File: src/rtl/if_prefetch_if.sv
// Instruction memory request/response bus for the fetch prefetcher.
// master: prefetcher (issues addresses, takes responses); slave: memory.
interface if_prefetch_if #(
    parameter int XLEN = 32
);
    logic            imem_req_valid;
    logic            imem_req_ready;
    logic [XLEN-1:0] imem_addr;
    logic            imem_rsp_valid;
    logic [XLEN-1:0] imem_rsp_data;

    modport master (
        output imem_req_valid,
        output imem_addr,
        input  imem_req_ready,
        input  imem_rsp_valid,
        input  imem_rsp_data
    );

    modport slave (
        input  imem_req_valid,
        input  imem_addr,
        output imem_req_ready,
        output imem_rsp_valid,
        output imem_rsp_data
    );
endinterface

File: src/rtl/if_prefetch.sv
// Fetch-stage prefetcher: credit-limited in-order requests into a FIFO.
// Ports: clk/rst, jump_*_id redirect, imem bus (master), inst_* to ID.
module if_prefetch #(
    parameter int              XLEN     = 32,
    parameter logic [XLEN-1:0] RESET_PC = '0,
    parameter int              DEPTH    = 4
) (
    input  logic            clk,
    input  logic            rst,
    input  logic            jump_flag_id,
    input  logic [XLEN-1:0] jump_address_id,
    if_prefetch_if.master   imem,
    output logic            inst_valid,
    input  logic            inst_ready,
    output logic [XLEN-1:0] inst_data,
    output logic [XLEN-1:0] inst_pc
);
    localparam int AW = $clog2(DEPTH);
    localparam int CW = AW + 1;

    logic [CW-1:0]   occ, outst, drop;
    logic [CW-1:0]   occ_n, outst_n, drop_n;
    logic [AW-1:0]   rd_ptr, wr_ptr;
    logic [XLEN-1:0] fetch_pc, rsp_pc;
    logic [XLEN-1:0] target;
    logic [XLEN-1:0] data_q [DEPTH];
    logic [XLEN-1:0] pc_q   [DEPTH];
    logic [CW:0]     used;
    logic            credit, issue, push, pop, has_drop;

    // Credits count buffered plus in-flight words, so a push can
    // never find the buffer full.
    assign used     = {1'b0, occ} + {1'b0, outst};
    assign credit   = used < (CW + 1)'(DEPTH);
    assign has_drop = drop != '0;
    assign target   = jump_address_id & ~XLEN'(3);

    assign imem.imem_req_valid = ~rst & credit & ~jump_flag_id;
    assign imem.imem_addr      = fetch_pc;

    assign issue = imem.imem_req_valid & imem.imem_req_ready;
    assign push  = imem.imem_rsp_valid & ~has_drop & ~jump_flag_id;
    assign pop   = inst_valid & inst_ready & ~jump_flag_id;

    assign inst_valid = occ != '0;
    assign inst_data  = data_q[rd_ptr];
    assign inst_pc    = pc_q[rd_ptr];

    always_comb begin
        occ_n   = occ + CW'(push) - CW'(pop);
        outst_n = outst + CW'(issue) - CW'(imem.imem_rsp_valid);
        drop_n  = drop - CW'(imem.imem_rsp_valid & has_drop);
        if (jump_flag_id) begin
            occ_n  = '0;
            // outst already includes older drops, so after a redirect
            // every request still in flight is a drop.
            drop_n = outst_n;
        end
    end

    always_ff @(posedge clk or posedge rst) begin
        if (rst) begin
            occ      <= '0;
            outst    <= '0;
            drop     <= '0;
            rd_ptr   <= '0;
            wr_ptr   <= '0;
            fetch_pc <= RESET_PC;
            rsp_pc   <= RESET_PC;
        end else begin
            occ   <= occ_n;
            outst <= outst_n;
            drop  <= drop_n;
            if (jump_flag_id) begin
                fetch_pc <= target;
                rsp_pc   <= target;
                rd_ptr   <= '0;
                wr_ptr   <= '0;
            end else begin
                if (issue) fetch_pc <= fetch_pc + XLEN'(4);
                if (push) begin
                    rsp_pc <= rsp_pc + XLEN'(4);
                    wr_ptr <= wr_ptr + AW'(1);
                end
                if (pop) rd_ptr <= rd_ptr + AW'(1);
            end
        end
    end

    always_ff @(posedge clk) begin
        if (push) begin
            data_q[wr_ptr] <= imem.imem_rsp_data;
            pc_q[wr_ptr]   <= rsp_pc;
        end
    end
endmodule

File: src/flat_wrapper.sv
// flat-port wrapper written by rule: the top's interface ports become plain ports
module if_prefetch_flat 
#(
    parameter int              XLEN     = 32,
    parameter logic [XLEN-1:0] RESET_PC = '0,
    parameter int              DEPTH    = 4
)
  (clk, rst, jump_flag_id, jump_address_id, inst_valid, inst_ready, inst_data, inst_pc, imem_imem_req_valid, imem_imem_addr, imem_imem_req_ready, imem_imem_rsp_valid, imem_imem_rsp_data);
  if_prefetch_if #(.XLEN(XLEN)) imem_i ();
  input  logic clk;
  input  logic rst;
  input  logic jump_flag_id;
  input  logic [XLEN-1:0] jump_address_id;
  output logic inst_valid;
  input  logic inst_ready;
  output logic [XLEN-1:0] inst_data;
  output logic [XLEN-1:0] inst_pc;
  output wire logic [$bits(imem_i.imem_req_valid)-1:0] imem_imem_req_valid;
  output wire logic [$bits(imem_i.imem_addr)-1:0] imem_imem_addr;
  input wire logic [$bits(imem_i.imem_req_ready)-1:0] imem_imem_req_ready;
  input wire logic [$bits(imem_i.imem_rsp_valid)-1:0] imem_imem_rsp_valid;
  input wire logic [$bits(imem_i.imem_rsp_data)-1:0] imem_imem_rsp_data;
  assign imem_imem_req_valid = imem_i.imem_req_valid;
  assign imem_imem_addr = imem_i.imem_addr;
  assign imem_i.imem_req_ready = imem_imem_req_ready;
  assign imem_i.imem_rsp_valid = imem_imem_rsp_valid;
  assign imem_i.imem_rsp_data = imem_imem_rsp_data;
  if_prefetch #(.XLEN(XLEN), .RESET_PC(RESET_PC), .DEPTH(DEPTH)) u_core (.clk(clk), .rst(rst), .jump_flag_id(jump_flag_id), .jump_address_id(jump_address_id), .imem(imem_i), .inst_valid(inst_valid), .inst_ready(inst_ready), .inst_data(inst_data), .inst_pc(inst_pc));
endmodule
File: config.mk
export PLATFORM = asap7
export DESIGN_NAME = if_prefetch_flat
export DESIGN_NICKNAME = d
export VERILOG_FILES = /design/src/rtl/if_prefetch_if.sv /design/src/rtl/if_prefetch.sv /design/src/flat_wrapper.sv
export SDC_FILE = /design/constraint.sdc
export NUM_CORES = 1
export LEC_CHECK = 0
export BUFFER_PORTS_ARGS = -buffer_cell BUFx2_ASAP7_75t_R
export CAP_MARGIN = 5
export CORE_ASPECT_RATIO = 1.5
export CORE_MARGIN = 0.75
export CORE_UTILIZATION = 50
export CORNER = TC
export DETAILED_ROUTE_END_ITERATION = 7
export GPL_TIMING_DRIVEN = 0
export MAX_ROUTING_LAYER = M5
export PLACE_DENSITY = 0.83
export SYNTH_ARGS = -nofsm -noshare
export SYNTH_HDL_FRONTEND = slang
export SYNTH_SLANG_ARGS = --single-unit
File: constraint.sdc
# times in ps, capacitances in fF
create_clock -name clk -period 400 [get_ports clk]
set_clock_uncertainty 10 [all_clocks]
set_input_delay 0 -clock clk [delete_from_list [all_inputs] [get_ports clk]]
set_output_delay 0 -clock clk [all_outputs]
set_load 3 [all_outputs]
### After elaboration in Yosys (flattened, before gate mapping)

Memories as Yosys holds them, arrays and structs flattened.
Index checks and enable logic that the tools add are counted.

| word-level totals | value |
|---|---|
| register bits | 77 |
| memories kept | 2 |
| bits in writable memories | 256 |
| output and inout port bits | 98 |
| input bits | 70 |

Memory list:

| memory | words | width | read ports | clocked after memory_dff | write ports | RTL line | source |
|---|---|---|---|---|---|---|---|
| u_core.data_q | 4 | 32 | 1 | 0 | 1 | if_prefetch.sv:26 | `logic [XLEN-1:0] data_q [DEPTH];` |
| u_core.pc_q | 4 | 32 | 1 | 0 | 1 | if_prefetch.sv:27 | `logic [XLEN-1:0] pc_q [DEPTH];` |

| operators by class | value |
|---|---|
| bitwise logic cells | 11 |
| reduce and logical (&&, ||, !) cells | 5 |
| muxes and demuxes | 12 |
| $add $sub $neg | 10 |
| order comparisons | 1 |

Operators by type and width:

| operator | count |
|---|---|
| two-way mux 32 bit | 4 |
| adder 32 x 3 -> 32 bit, second input constant | 2 |
| bitwise AND 1 bit | 8 |
| two-way mux 2 bit | 4 |
| adder 3 x 1 -> 3 bit | 2 |
| two-way mux 3 bit | 2 |
| nonzero test 2 bit | 3 |
| nonzero test 3 bit | 2 |
| subtractor 3 x 1 -> 3 bit | 2 |
| adder 2 x 1 -> 2 bit, second input constant | 2 |
| adder 3 x 3 -> 4 bit | 1 |
| less-than comparator 4 x 3 -> 1 bit, second input constant | 1 |
| inverter 1 bit | 3 |
| subtractor 3 bit | 1 |
| two-way mux 1 bit | 2 |

### Logic depth before layout (Yosys ltp)

| logic depth | value |
|---|---|
| depth in word-level cells | 8 |
| depth in mapped cells | 8 |
| mapped depth without buffers | 8 |

### Least setup slack after synthesis

No wires, ideal clock.

| path | value |
|---|---|
| path kind | register to register |
| start point | register u_core.rsp_pc[12] |
| end point | register u_core.rsp_pc[29] |
| slack | 49.8 ps |
| period minus slack after synthesis | 350.2 ps |
| arrival | 321.1 ps |
| setup time | 19.1 ps |
| cell stages (with the launch flop) | 7 |
| path through | DFFASRHQNx1 -> OR5x1 -> OR5x1 -> BUFx3 -> OR4x1 -> XOR2x2 -> AO21x1 |

| on the way | value |
|---|---|
| cells in the longest elaborated chain, start to end | 3 |

RTL lines:

| what | RTL line | source |
|---|---|---|
| from (decl) | if_prefetch.sv:24 | `logic [XLEN-1:0] fetch_pc, rsp_pc;` |
| from (signal assigned) | if_prefetch.sv:76 | `rsp_pc <= target;` |
| from (signal assigned) | if_prefetch.sv:82 | `rsp_pc <= rsp_pc + XLEN'(4);` |
| adder 32 x 3 -> 32 bit | if_prefetch.sv:82 |  |
| two-way mux 32 bit | if_prefetch.sv:81 | `if (push) begin` |
| two-way mux 32 bit | if_prefetch.sv:74 | `if (jump_flag_id) begin` |

No other way between the ends. The select of a mux whose other input is x is not followed.
A chain may end at the register's enable or synchronous reset.

### Worst setup path in the final report

| path | value |
|---|---|
| start point | register u_core.rsp_pc[13] |
| end point | register u_core.rsp_pc[25] |

The elaborated chain is that of the path after synthesis.

==> reports/metrics.yaml <==
swShare_pct: 34.3
synth_top_cell_by_area: "DFFHQNx1"
seq_area_frac_synth_pct: 44.1
gr-total-overflow: 0
finalWorstSetupSlack_ps: 7.73
place.gp.congestion: 0.631
yosysMostFrequentCell: "AO21x1"
wirelength_um: 5700
slew_violations: 0
hold-path-endpoint: "u_core.outst[0]"
rsz0062_at_grt: "no"
ant_nets: 0
initial_core_util_pct: 50.5
hp-start: "imem_imem_req_ready"
vias_per_cell: 7.11
num_vias: 18100
period_minus_slack_ps: 392
rows: 96
r2r_start: "u_core.rsp_pc[13]"
clk_pin_slew_ps: 22
max-vdd-ir-drop_v: 0.00463
worst_hold_path_type: "in2reg"
avgSynthCellArea_um2: 0.132
synth.yosys.warnings: 1
r2r_end: "u_core.rsp_pc[25]"
remaining_drc_errors: 0
nFillCells: 2046
hold_violations: 0
cp_max_fo: 10
cp.arrival_ps: 448
p_int_w: 0.00235
cts_tree: "done"
synth_ff_type: "DFFHQNx1"
switchingPower_w: 0.00123
whs_path_depth: 5
grt_pass1_wl_um: 8920
tns_ps: 0
slowest_delay_ps: 85
ff2ff_path_depth: 7
syn_area_um2: 227
status: "finished, final reports clean"
synth_top_area_share_pct: 31.9
clk_latency_ps: 88
grt_max_degree: 31
nets: 2424
post_drt_wl_per_cell_um: 2.23
p_clk_share_pct: 19.3
synthDistinctLibCells: 35
drt_first_pass_iters: 4
power_density_mw_per_mm2: 12700
layout-drive-gt1-share_pct: 45.6
p_total_w: 0.00358
port-buffer-count: 159
tightest_slew_ps: 100
root_buffer: "BUFx8"
die_w_um: 18.9
fin_crit_sh_pct: 98.1
diodes: 0
area_growth_pct: 24.7
cts.htree.levels: 1
power_frac_seq_pct: 40.8
max_slew_margin_pct: 68.7
cts_buffers: 17
max_freq_mhz: 2550
yosys-top-cells-area: "DFFHQNx1, DFFASRHQNx1, AO21x1"
p_leak_nw: 261
drtIter0Drc: 469
worst_path_most_repeated_cell: "OR5x1"
syn_inst: 1720
r2r_slack_ps: 8
coreArea_um2: 449
clkSinkCount: 321
cp.required_ps: 456
place_ws_ps: 20.4
async_flop_share_pct: 22.7
slowest_stage: "DFFASRHQNx1"
fp.dieH_um: 27.6
ys_ff_latch: 321
cp-end-kind: "register"
critPathKind: "reg2reg"
setup_violations: 0
hpwlAfterDp_um: 3850
maxCapViolCount: 0
fp.dieArea_um2: 521
cp-start-kind: "register"
synth_commonest_cells: "AO21x1, DFFHQNx1, AND2x2, INVx1, BUFx2"
clockBufferDepth: 3
ios: 168
power_frac_comb_pct: 39.9
path_cells: "OR5x1 > OR5x1 > BUFx3 > OR3x1 > XOR2x2 > AO21x1 > BUFx2"
grt_pass1_vias: 17600
grtUsageTotal_pct: 17.1
## layout by cell type (no fill, tap or decap), types with 3 or more instances in the layout
cell type / instances
OR3x1: 28
NOR2x1: 110
TIEHIx1: 73
AND2x2: 182
DFFHQNx1: 248
NOR3x1: 3
BUFx3: 17
INVx1: 136
AND5x1: 3
OA211x2: 66
AO32x1: 11
NAND2x1: 112
OR5x1: 12
TIELOx1: 4
BUFx2: 652
XOR2x2: 20
DFFASRHQNx1: 73
BUFx8: 3
OR2x2: 46
OR4x1: 27
OA21x2: 37
AOI21x1: 89
AND4x1: 6
AO221x1: 6
BUFx16f: 16
XNOR2x2: 22
OAI21x1: 44
AO21x1: 281
AND3x1: 13
## repair_timing
item | CTS | global route
hold buffers | 370 | 0
setup buffers | 0 | 7
hold endpoints to repair | 273 | 0
gates resized for setup | 0 | 1
endpoints found under the setup margin | 0 | 5
## critical path, delay by kind of cell (launching register included)
| kind | cells | cell delay, ps |
|---|---|---|
| flops | 1 | 85 |
| buf+inv | 2 | 53 |
| xor+xnor | 1 | 35 |
| compound gates | 1 | 18 |
| simple gates | 3 | 167 |
## kinds of logic after synthesis
family                     Yosys count  synth area share, %
adders and majority gates            2                0.180
xor gates and xnor gates            42                 2.97
and+or+nand+nor                    544                 21.6
AOI/OAI and AO/OA                  540                 24.2
DFF                                321                 44.1
buffers and inverters              269                 6.97
other                                2               0.0386
## per-stage QoR
stage | instances | area, um^2 | hold WS [ps] | utilization [%]
floorplan | 1795 | 230 | -5.46 | -
global placement | 2146 | 247 | 16.2 | 55.0
detailed placement | 2148 | 248 | 16.5 | 55.2
CTS | 2547 | 282 | 0.357 | 62.8
global route | 2554 | 283 | 2.70 | 62.9
finish | 2554 | 283 | 5.17 | 62.9
## power groups by stage
stage	logic (W)	clock network, W	registers (W)
global placement	0.00131	0	0.00149
floorplan	0.00100	0	0.00147
finish	0.00143	0.000690	0.00146
global route	0.00149	0.000716	0.00147
detailed placement	0.00133	0	0.00149
CTS	0.00142	0.000691	0.00146
## worst max path at each step
stage | from | cells past startpoint | slack (ps) | to
2_1_floorplan | u_core.rsp_pc[12] | 6 | 50 | u_core.rsp_pc[29]
3_3_place_gp | u_core.rsp_pc[5] | 6 | 23 | u_core.rsp_pc[26]
3_5_place_dp | u_core.rsp_pc[11] | 6 | 20 | u_core.rsp_pc[29]
4_1_cts | u_core.rsp_pc[11] | 7 | 6 | u_core.rsp_pc[25]
5_1_grt | u_core.rsp_pc[4] | 8 | 3 | u_core.rsp_pc[25]
6_report | u_core.rsp_pc[13] | 7 | 8 | u_core.rsp_pc[25]
## sequential cells by signal, indices dropped and copies added (netlist names), 3 cells and up
name,count
u_core.data_q,128
u_core.drop,3
u_core.imem.imem_addr,30
u_core.occ,3
u_core.outst,3
u_core.pc_q,120
u_core.rsp_pc,30
## final cells by class
| cell class | instances | area, um^2 | area share [%] |
|---|---|---|---|
| plain buffers | 131 | 9.77 | 3.46 |
| clock buffers | 25 | 6.63 | 2.35 |
| clock inverters | 4 | 0.583 | 0.206 |
| inverters | 138 | 6.07 | 2.15 |
| multi-input cells | 1128 | 111 | 39.2 |
| flip-flops and latches | 321 | 100 | 35.4 |
| well taps | 192 | 5.60 | 1.98 |
| tie cells | 77 | 3.37 | 1.19 |
| repair buffers | 538 | 39.8 | 14.1 |
## routing by layer
layer	vias up	global-route usage, %	routed length (um)
M6	0	-	0
M3	1324	31.1	3140
M5	0	3.34	199
M1	6887	-	-
M4	185	2.08	582
M2	9752	26.4	1780
M7	-	-	0
(Power assumes the default switching activity.)
